File: src/rtl/rc_tri_unpacker_if.sv
// Beat stream into the unpacker and parallel triangle descriptor out of it.
// Each bundle has a master/slave modport pair.
interface rc_axis_if;
    logic [31:0] tdata;
    logic        tvalid;
    logic        tready;
    logic        tlast;

    modport master (output tdata, tvalid, tlast, input  tready);
    modport slave  (input  tdata, tvalid, tlast, output tready);
endinterface

interface rc_tri_if #(
    parameter int Z_W = 16
);
    logic           valid;
    logic           ready;
    logic [31:0]    header;
    logic [31:0]    lz0;
    logic [31:0]    lz1;
    logic [31:0]    ld0;
    logic [31:0]    ld1;
    logic [31:0]    ld2;
    logic [31:0]    ld3;
    logic [Z_W-1:0] z0;
    logic [Z_W-1:0] zd0;
    logic [Z_W-1:0] zd1;

    modport master (output valid, header, lz0, lz1, ld0, ld1, ld2, ld3, z0, zd0, zd1,
                    input  ready);
    modport slave  (input  valid, header, lz0, lz1, ld0, ld1, ld2, ld3, z0, zd0, zd1,
                    output ready);
endinterface

File: src/rtl/rc_tri_unpacker.sv
// Collects 10-beat triangle packets into an assembly buffer and hands complete
// descriptors to the raster core through a second, output-side register stage.
module rc_tri_unpacker #(
    parameter int Z_W   = 16,
    parameter int CNT_W = 16
) (
    input  logic             aclk,
    input  logic             areset,
    rc_axis_if.slave         s_axis,
    rc_tri_if.master         m_tri,
    output logic             err_short,
    output logic             err_long,
    output logic [CNT_W-1:0] pkt_count,
    output logic [CNT_W-1:0] err_count
);
    typedef enum logic [1:0] {S_COLLECT, S_HOLD, S_DRAIN} state_t;

    state_t         state, state_n;
    logic [3:0]     cnt, cnt_n;
    logic           rdy_en;
    logic           beat_fire, o_free;
    logic           a_we, load_beat, load_a, short_n, long_n;
    logic [31:0]    a_hdr, a_lz0, a_lz1, a_ld0, a_ld1, a_ld2, a_ld3;
    logic [Z_W-1:0] a_z0, a_zd0, a_zd1;

    // rdy_en keeps tready low until the first clock after reset release.
    assign s_axis.tready = rdy_en && (state != S_HOLD);
    assign beat_fire     = s_axis.tvalid && s_axis.tready;
    assign o_free        = !m_tri.valid || m_tri.ready;

    always_comb begin
        // NOTE: every signal gets a default first, so no path can leave one unassigned and infer a latch.
        state_n   = state;
        cnt_n     = cnt;
        a_we      = 1'b0;
        load_beat = 1'b0;
        load_a    = 1'b0;
        short_n   = 1'b0;
        long_n    = 1'b0;
        unique case (state)
            S_COLLECT: begin
                if (beat_fire) begin
                    a_we = 1'b1;
                    if (cnt == 4'd9) begin
                        cnt_n = 4'd0;
                        if (!s_axis.tlast) begin
                            long_n  = 1'b1;
                            state_n = S_DRAIN;
                        end else if (o_free) begin
                            load_beat = 1'b1;
                        end else begin
                            state_n = S_HOLD;
                        end
                    end else if (s_axis.tlast) begin
                        short_n = 1'b1;
                        cnt_n   = 4'd0;
                    end else begin
                        cnt_n = cnt + 4'd1;
                    end
                end
            end
            S_HOLD: begin
                if (o_free) begin
                    load_a  = 1'b1;
                    state_n = S_COLLECT;
                end
            end
            S_DRAIN: begin
                if (beat_fire && s_axis.tlast) state_n = S_COLLECT;
            end
            default: state_n = S_COLLECT;
        endcase
    end

    always_ff @(posedge aclk or posedge areset) begin
        if (areset) begin
            state     <= S_COLLECT;
            cnt       <= 4'd0;
            rdy_en    <= 1'b0;
            err_short <= 1'b0;
            err_long  <= 1'b0;
            err_count <= '0;
        end else begin
            // NOTE: clocked state uses <= so every register samples pre-edge values regardless of statement order.
            state     <= state_n;
            cnt       <= cnt_n;
            rdy_en    <= 1'b1;
            err_short <= short_n;
            err_long  <= long_n;
            if (short_n || long_n) err_count <= err_count + CNT_W'(1);
        end
    end

    // NOTE: the assembly buffer has no reset; every field is rewritten before it can reach the output stage.
    always_ff @(posedge aclk) begin
        if (a_we) begin
            case (cnt)
                4'd0:    a_hdr <= s_axis.tdata;
                4'd1:    a_lz0 <= s_axis.tdata;
                4'd2:    a_lz1 <= s_axis.tdata;
                4'd3:    a_ld0 <= s_axis.tdata;
                4'd4:    a_ld1 <= s_axis.tdata;
                4'd5:    a_ld2 <= s_axis.tdata;
                4'd6:    a_ld3 <= s_axis.tdata;
                4'd7:    a_z0  <= s_axis.tdata[Z_W-1:0];
                4'd8:    a_zd0 <= s_axis.tdata[Z_W-1:0];
                4'd9:    a_zd1 <= s_axis.tdata[Z_W-1:0];
                default: ;
            endcase
        end
    end

    // Output stage; the direct path lets the final beat bypass the assembly buffer.
    always_ff @(posedge aclk or posedge areset) begin
        if (areset) begin
            m_tri.valid  <= 1'b0;
            m_tri.header <= '0;
            m_tri.lz0    <= '0;
            m_tri.lz1    <= '0;
            m_tri.ld0    <= '0;
            m_tri.ld1    <= '0;
            m_tri.ld2    <= '0;
            m_tri.ld3    <= '0;
            m_tri.z0     <= '0;
            m_tri.zd0    <= '0;
            m_tri.zd1    <= '0;
            pkt_count    <= '0;
        end else begin
            if (load_beat || load_a) begin
                m_tri.valid  <= 1'b1;
                m_tri.header <= a_hdr;
                m_tri.lz0    <= a_lz0;
                m_tri.lz1    <= a_lz1;
                m_tri.ld0    <= a_ld0;
                m_tri.ld1    <= a_ld1;
                m_tri.ld2    <= a_ld2;
                m_tri.ld3    <= a_ld3;
                m_tri.z0     <= a_z0;
                m_tri.zd0    <= a_zd0;
                m_tri.zd1    <= load_beat ? s_axis.tdata[Z_W-1:0] : a_zd1;
            end else if (m_tri.ready) begin
                m_tri.valid <= 1'b0;
            end
            if (m_tri.valid && m_tri.ready) pkt_count <= pkt_count + CNT_W'(1);
        end
    end
endmodule

File: src/flat_wrapper.sv
// flat-port wrapper written by rule: the top's interface ports become plain ports
module rc_tri_unpacker_flat 
#(
    parameter int Z_W   = 16,
    parameter int CNT_W = 16
)
  (aclk, areset, err_short, err_long, pkt_count, err_count, s_axis_tdata, s_axis_tvalid, s_axis_tlast, s_axis_tready, m_tri_valid, m_tri_header, m_tri_lz0, m_tri_lz1, m_tri_ld0, m_tri_ld1, m_tri_ld2, m_tri_ld3, m_tri_z0, m_tri_zd0, m_tri_zd1, m_tri_ready);
  rc_axis_if s_axis_i ();
  rc_tri_if #(.Z_W(Z_W)) m_tri_i ();
  input  logic aclk;
  input  logic areset;
  output logic err_short;
  output logic err_long;
  output logic [CNT_W-1:0] pkt_count;
  output logic [CNT_W-1:0] err_count;
  input wire logic [$bits(s_axis_i.tdata)-1:0] s_axis_tdata;
  input wire logic [$bits(s_axis_i.tvalid)-1:0] s_axis_tvalid;
  input wire logic [$bits(s_axis_i.tlast)-1:0] s_axis_tlast;
  output wire logic [$bits(s_axis_i.tready)-1:0] s_axis_tready;
  output wire logic [$bits(m_tri_i.valid)-1:0] m_tri_valid;
  output wire logic [$bits(m_tri_i.header)-1:0] m_tri_header;
  output wire logic [$bits(m_tri_i.lz0)-1:0] m_tri_lz0;
  output wire logic [$bits(m_tri_i.lz1)-1:0] m_tri_lz1;
  output wire logic [$bits(m_tri_i.ld0)-1:0] m_tri_ld0;
  output wire logic [$bits(m_tri_i.ld1)-1:0] m_tri_ld1;
  output wire logic [$bits(m_tri_i.ld2)-1:0] m_tri_ld2;
  output wire logic [$bits(m_tri_i.ld3)-1:0] m_tri_ld3;
  output wire logic [$bits(m_tri_i.z0)-1:0] m_tri_z0;
  output wire logic [$bits(m_tri_i.zd0)-1:0] m_tri_zd0;
  output wire logic [$bits(m_tri_i.zd1)-1:0] m_tri_zd1;
  input wire logic [$bits(m_tri_i.ready)-1:0] m_tri_ready;
  assign s_axis_i.tdata = s_axis_tdata;
  assign s_axis_i.tvalid = s_axis_tvalid;
  assign s_axis_i.tlast = s_axis_tlast;
  assign s_axis_tready = s_axis_i.tready;
  assign m_tri_valid = m_tri_i.valid;
  assign m_tri_header = m_tri_i.header;
  assign m_tri_lz0 = m_tri_i.lz0;
  assign m_tri_lz1 = m_tri_i.lz1;
  assign m_tri_ld0 = m_tri_i.ld0;
  assign m_tri_ld1 = m_tri_i.ld1;
  assign m_tri_ld2 = m_tri_i.ld2;
  assign m_tri_ld3 = m_tri_i.ld3;
  assign m_tri_z0 = m_tri_i.z0;
  assign m_tri_zd0 = m_tri_i.zd0;
  assign m_tri_zd1 = m_tri_i.zd1;
  assign m_tri_i.ready = m_tri_ready;
  rc_tri_unpacker #(.Z_W(Z_W), .CNT_W(CNT_W)) u_core (.aclk(aclk), .areset(areset), .s_axis(s_axis_i), .m_tri(m_tri_i), .err_short(err_short), .err_long(err_long), .pkt_count(pkt_count), .err_count(err_count));
endmodule
File: config.mk
export PLATFORM = ihp-sg13g2
export DESIGN_NAME = rc_tri_unpacker_flat
export DESIGN_NICKNAME = d
export VERILOG_FILES = /design/src/rtl/rc_tri_unpacker_if.sv /design/src/rtl/rc_tri_unpacker.sv /design/src/flat_wrapper.sv
export SDC_FILE = /design/constraint.sdc
export NUM_CORES = 1
export LEC_CHECK = 0
export BUFFER_PORTS_ARGS = -buffer_cell sg13g2_buf_2
export CORE_UTILIZATION = 51
export DETAILED_ROUTE_END_ITERATION = 8
export PLACE_DENSITY = 0.78
export SYNTH_ARGS = -nofsm -noshare
export SYNTH_HDL_FRONTEND = slang
export SYNTH_SLANG_ARGS = --single-unit
File: constraint.sdc
create_clock -name aclk -period 6 [get_ports aclk]
set_input_delay 0.3 -clock aclk [delete_from_list [all_inputs] [get_ports aclk]]
set_output_delay 0.3 -clock aclk [all_outputs]
set_load 0.02 [all_outputs]
==> metrics, run 1 <==
Layout area overhead 20.7%; WHS 0.199 ns; pre-CTS WS 3.40 ns; unrepaired setup endpoints after global routing false; max-slew violation count 0; fraction of layout cells with a size suffix above 1 21.2%; actual slew at the worst max-slew pin 0.712 ns; CP arrival 2.72 ns; Peak VDD IR 2.37 mV; Worst Path Max Fanout 8; global-route wire length before repair 115 mm; drt via density 5.89; filler cell count 3529; CTS Root Buffer Type buf_16; drt initial violations 432; GRT Total Usage 9.67%; total die area 104000 sq um; DR pass1 iterations 4; r2r worst-path depth 10; row count 75; # Post-CTS Setup Buffers 0; Hold Vio Cnt, Final 0; reg-to-reg slack, setup 3.47 ns; antenna violations before repair 0; crit path launch type flip-flop; crit share post-route 42.1%; Crit. End Element flip-flop; Worst Hold Endpoint u_core.pkt_count[0]; crit path cell chain nand2b_2, nor3_2, o21ai_1, nand2b_1, buf_1, buf_1, buf_1, buf_1, buf_1, mux2_1; Routed WL per cell 36.6 um; Initial Util 51.9%; LEAKAGE 2350 nW; hold path start m_tri_ready; CTS Hold Bufs 0; r2r startpoint u_core.cnt[2]; # DRC 0; Tmin final 2.53 ns; setup_tns 0 ns; hpwl dp 60.2 mm; yosys warns 1; post_cts resized 0; pins over their fanout limit 1; drt total wl 78.9 mm; #FFs+latches synth 586; Die Y 323 um; Die Span X 323 um; Reg2Reg Capture Point u_core.m_tri.ld1[16]; clock insertion delay at the later pin of the skew report 0.33 ns; clock slew at reported path FFs 0.02 ns; total core area 81500 sq um; clk sinks 586; Crit-path slowest cell buf_1; Peak Freq 0.396 GHz; Max Root-Sink Buffers 3; cell area after synthesis 42300 sq um; vias in the first global route 14093; Slowest Stage Delay on Critical Path 0.31 ns; pin count of the biggest net entering global routing 17; CTS Buf Count 91; hold depth 3; max cap viols 0; GR Overflow Total 0; count of final setup violators 0; Most common cell on crit path buf_1; Final ANT Viol Nets 0; Crit Path Class reg2reg; Hold WC Path Type in2reg; Mapped Cells 1396; tap cell count 0; register area share after synthesis 67.9%; worst endpoint required time 6.20 ns; power consumption 10.8 mW; status finished, violations left; Slew HR 71.6%; routed via count 12687; IO buf count 344; diodes inserted 0; Netlist cell types 35; Crit. Startpoint u_core.cnt[2]; I/O pin cnt 345; predominant post-synthesis flop cell dfrbpq_1; worst clock skew 0.00756 ns; final worst slack 3.47 ns; failing checks fanout limit; GPL Wtd Cong 0.570; Syn Area/Cell 30.3 sq um; PD cells 212 nW/um^2; TritonCTS clock tree done; fin nets 2187; H-tree levels 4
==> synthesized netlist by cell type, types with 5 or more instances <==
cell type	count	area share, %
and2_1	5	0.11
buf_1	38	0.65
buf_16	9	0.97
buf_4	15	0.51
buf_8	41	2.3
dfrbpq_1	586	68
inv_1	10	0.13
mux2_1	561	24
nand2_1	15	0.26
nand2_2	6	0.15
nand3_1	17	0.36
nand4_1	7	0.18
nor2_1	11	0.19
o21ai_1	8	0.17
xnor2_1	23	0.79
xor2_1	9	0.31
==> area by class of cell <==
cell class / instances / area, sq um / share of cell area [%]
Inverter: 10 / 54.4 / 0.107
Clock buffer: 98 / 4450 / 8.71
Tie cell: 273 / 1980 / 3.88
Timing Repair Buffer: 493 / 4200 / 8.23
Sequential cell: 586 / 28700 / 56.2
Multi-Input combinational cell: 695 / 11600 / 22.8
==> routing by layer <==
layer / up-vias / track usage (%) / routed length, um
Metal1: 6608 / - / -
Metal2: 5986 / 23.4 / 42500
Metal3: 93 / 15.9 / 35800
Metal4: 0 / 0.126 / 645
Metal5: - / 0 / 0
==> registers in the layout, indices dropped and copies added, names as in the netlist, 32 cells and up <==
signal	flops
u_core.a_lz0	32
u_core.m_tri.lz1	32
u_core.a_ld2	32
u_core.a_lz1	32
u_core.m_tri.lz0	32
u_core.a_ld0	32
u_core.m_tri.ld0	32
u_core.a_ld3	32
u_core.a_hdr	32
u_core.a_ld1	32
u_core.m_tri.header	32
u_core.m_tri.ld1	32
u_core.m_tri.ld2	32
u_core.m_tri.ld3	32
==> cell usage in the layout (no fill, tap or decap), types with 3 or more instances in the layout <==
| cell | synthesis | layout |
|---|---|---|
| dfrbpq_1 | 586 | 586 |
| mux2_1 | 561 | 561 |
| buf_2 | 1 | 344 |
| tiehi | 1 | 273 |
| buf_1 | 38 | 149 |
| buf_16 | 9 | 98 |
| xnor2_1 | 23 | 23 |
| nand3_1 | 17 | 17 |
| nand2_1 | 15 | 15 |
| nor2_1 | 11 | 11 |
| inv_1 | 10 | 10 |
| xor2_1 | 9 | 9 |
| o21ai_1 | 8 | 8 |
| nand4_1 | 7 | 7 |
| nand2_2 | 6 | 6 |
| and2_1 | 5 | 5 |
| nand2b_1 | 4 | 4 |
| nor3_2 | 4 | 4 |
| or4_1 | 3 | 3 |
| nor4_1 | 3 | 3 |
| nor3_1 | 3 | 3 |
| a21oi_1 | 3 | 3 |
==> worst max path at each step <==
stage	cells after the start	endpoint	slack (ns)
final	10	u_core.m_tri.ld1[16]	3.47
after global routing	10	u_core.m_tri.ld1[16]	3.24
after CTS	10	u_core.m_tri.ld1[16]	3.46
after detailed placement	11	u_core.m_tri.ld1[16]	3.40
after global placement	11	u_core.m_tri.ld0[6]	3.49
after floorplan	1	u_core.cnt[0]	0.20
==> per-stage QoR <==
step | std cells | instance area, sq um | utilization [%]
detailed placement | 2057 | 46600 | 57.2
global placement | 2057 | 46600 | 57.2
global route | 2155 | 51000 | 62.6
floorplan | 1668 | 44300 | -
finish | 2155 | 51000 | 62.6
CTS | 2155 | 51000 | 62.6
==> critical path, delay by kind of cell (launching register included) <==
family | cells | cell delay (ns)
mux | 1 | 0.22
flops | 1 | 0.24
compound gates | 1 | 0.22
buf+inv | 5 | 1.31
simple gates | 3 | 0.41
==> kinds of logic (layout without fill, tap and decap cells) <==
| group | Yosys count | in the layout | synth area share, % |
|---|---|---|---|
| XOR/XNOR | 32 | 32 | 1.10 |
| AND/OR/NAND/NOR | 88 | 88 | 2.05 |
| multiplexers | 561 | 561 | 24.1 |
| flip-flops | 586 | 586 | 67.9 |
| other | 1 | 273 | 0.0172 |
| buffers and inverters | 114 | 601 | 4.57 |
| AO/OA/AOI/OAI | 14 | 14 | 0.326 |
==> power by group <==
part | switching, mW | total (mW) | internal, mW
clock network | 1.15 | 3.52 | 2.37
registers | 0.297 | 6.55 | 6.26
logic | 0.312 | 0.745 | 0.433
total | 1.76 | 10.8 | 9.06
(Power assumes the default switching activity.)
==> run 2, diff against run 1 <==
Clock period 6 ns to 2.1 ns, I/O delays scaled along.
==> run 2 against run 1 <==
- the flow still finishes with violations (fanout limit)
- via count up 1.5%
- worst setup slack worse by 3.1 ns
- worst hold slack worse by 0.14 ns
- first-iteration DRC count up 49%
- count of clock-buffer cells in the layout unchanged
- power rose to 2.9 times the previous value
- largest power group unchanged
==> metrics, run 2 (synthesis gave the netlist of run 1 again) <==
total die area 104000 sq um (unchanged); CTS Root Buffer Type buf_16; total core area 81500 sq um (unchanged); Flop pwr share 60.5% (about the same); most frequent cells in the layout dfrbpq_1 (586), mux2_1 (561), buf_2 (360); GPL Wtd Cong 0.570 (about the same); setup_tns 0 ns (unchanged); crit path launch type primary input; max cap viols 0 (unchanged); Final ANT Viol Nets 0 (unchanged); vias in the first global route 14461 (+2.6%); Sw Share 16.1% (-0.13 points); max-slew violation count 0 (unchanged); r2r startpoint u_core.rdy_en; hpwl dp 60.5 mm (+0.42%); DR pass1 iterations 4 (unchanged); Switch Pwr 4.98 mW (+180%); CP endpoint u_core.a_ld0[7]; CTS Hold Bufs 23 (+23); post_cts resized 0 (unchanged); antenna violations before repair 0 (unchanged); worst endpoint required time 2.30 ns (-3.90 ns); pin count of the biggest net entering global routing 17 (unchanged); Tmin final 1.74 ns; Layout area overhead 22.6%; Non-Filler Instances 2208 (+2.5%); CP arrival 1.93 ns (-0.79 ns); Die Y 323 um (unchanged); GR Overflow Total 0 (unchanged); drt total wl 80.4 mm (+1.9%); actual slew at the worst max-slew pin 0.406 ns (-0.306 ns); pre-CTS WS 0.383 ns (-3.02 ns); tap cell count 0 (unchanged); GRT Total Usage 9.88% (+0.20 points); clk sinks 586 (unchanged); Reg2Reg Capture Point u_core.a_ld0[7]; routed via count 12873 (+1.5%); status finished, violations left; fin nets 2240 (+2.4%); CTS Buf Count 91 (unchanged); row count 75 (unchanged); unrepaired setup endpoints after global routing false; # Post-CTS Setup Buffers 0 (unchanged); area occupied by multi-input gates 11600 sq um (unchanged); Most common cell on crit path buf_1; Routed WL per cell 36.4 um (-0.52%); internal power 25.9 mW (+190%); fraction of layout cells with a size suffix above 1 22.1% (+0.94 points); crit path cell chain dlygate4sd3_1, buf_2, nand3b_1, or2_1, nor3_2, nand3_1, buf_1, buf_1, mux2_1; Crit Path Class in2reg; # DRC 0 (unchanged); PD cells 596 nW/um^2 (+180%); reg-to-reg slack, setup 0.38 ns (-3.09 ns); Hold WC Path Type in2reg; LEAKAGE 2310 nW (-1.5%); drt via density 5.83 (-0.97%); count of final setup violators 0 (unchanged); WHS 0.0574 ns (-0.142 ns); Sequential Area 28700 sq um (unchanged); clock slew at reported path FFs 0.02 ns (about the same); clock insertion delay at the later pin of the skew report 0.32 ns (about the same); Slew HR 83.8% (+12 points); Hold Vio Cnt, Final 0 (unchanged); TritonCTS clock tree done; Crit-path slowest cell dlygate4sd3_1; Max Root-Sink Buffers 3 (unchanged); Core Util, Final 63.6% (+0.99 points); Logic pwr share 7.0% (about the same); Slowest Stage Delay on Critical Path 0.35 ns (+0.04 ns); filler cell count 3491 (-1.1%); failing checks fanout limit; hold path start s_axis_tdata[9]; commonest non-fill, non-tap cell in the layout dfrbpq_1; H-tree levels 4 (unchanged); DP Area 47000 sq um (+0.86%); Die Span X 323 um (unchanged); clock group share of total power 32.5% (about the same); r2r worst-path depth 7 (-3); Worst Path Max Fanout 8 (unchanged); pins over their fanout limit 1 (unchanged); Crit. End Element flip-flop; drt initial violations 643 (+49%); IO buf count 344 (unchanged); Initial Util 51.9% (unchanged); power consumption 30.9 mW (+190%); crit share post-route 82.8%; Peak VDD IR 7.98 mV (+240%); placed insts 2085 (+1.4%); Crit. Startpoint s_axis_tvalid; I/O pin cnt 345 (unchanged); Peak Freq 0.575 GHz; global-route wire length before repair 117 mm (+1.7%); worst clock skew 0.00897 ns (+0.00141 ns); diodes inserted 0 (unchanged); post-route design area 51800 sq um (+1.6%); final worst slack 0.362 ns (-3.11 ns)
==> run 2: critical path: cells and delay by family <==
family,cells,cell delay (ns)
simple gates,4,0.74
mux,1,0.19
buf+inv,4,0.89
==> run 2: power by group through the flow <==
| stage | logic, mW | clock network [mW] | registers (mW) |
|---|---|---|---|
| 5_1_grt | 2.37 | 10.5 | 18.9 |
| 3_5_place_dp | 2.12 | 0 | 18.8 |
| 2_1_floorplan | 1.54 | 0 | 18.6 |
| 4_1_cts | 2.18 | 10.1 | 18.7 |
| 6_report | 2.17 | 10.0 | 18.7 |
| 3_3_place_gp | 2.06 | 0 | 18.8 |
==> run 2: final cells by class <==
type / instances / area share, %
clock buffer: 98 / 8.57
multi-input combinational: 695 / 22.5
inverter: 10 / 0.115
tie: 273 / 3.82
sequential: 586 / 55.4
timing repair buffer: 546 / 9.65
==> run 2: layer usage <==
metal   vias up  track usage (%)  wire [um]
Metal1     6720                -          -
Metal2     6028             23.5      42600
Metal3      123             16.5      36600
Metal4        2            0.122       1210
Metal5        -                0          7
==> run 2: worst min-delay path by stage <==
stage,endpoint,slack (ns),cells past startpoint
after floorplan,u_core.state[1],0.22,2
after CTS,u_core.a_ld2[9],0.0008,2
after global placement,u_core.err_count[15],0.27,1
final,u_core.a_ld2[9],0.06,2
after detailed placement,u_core.err_count[15],0.28,1
after global routing,u_core.a_ld2[30],0.002,2
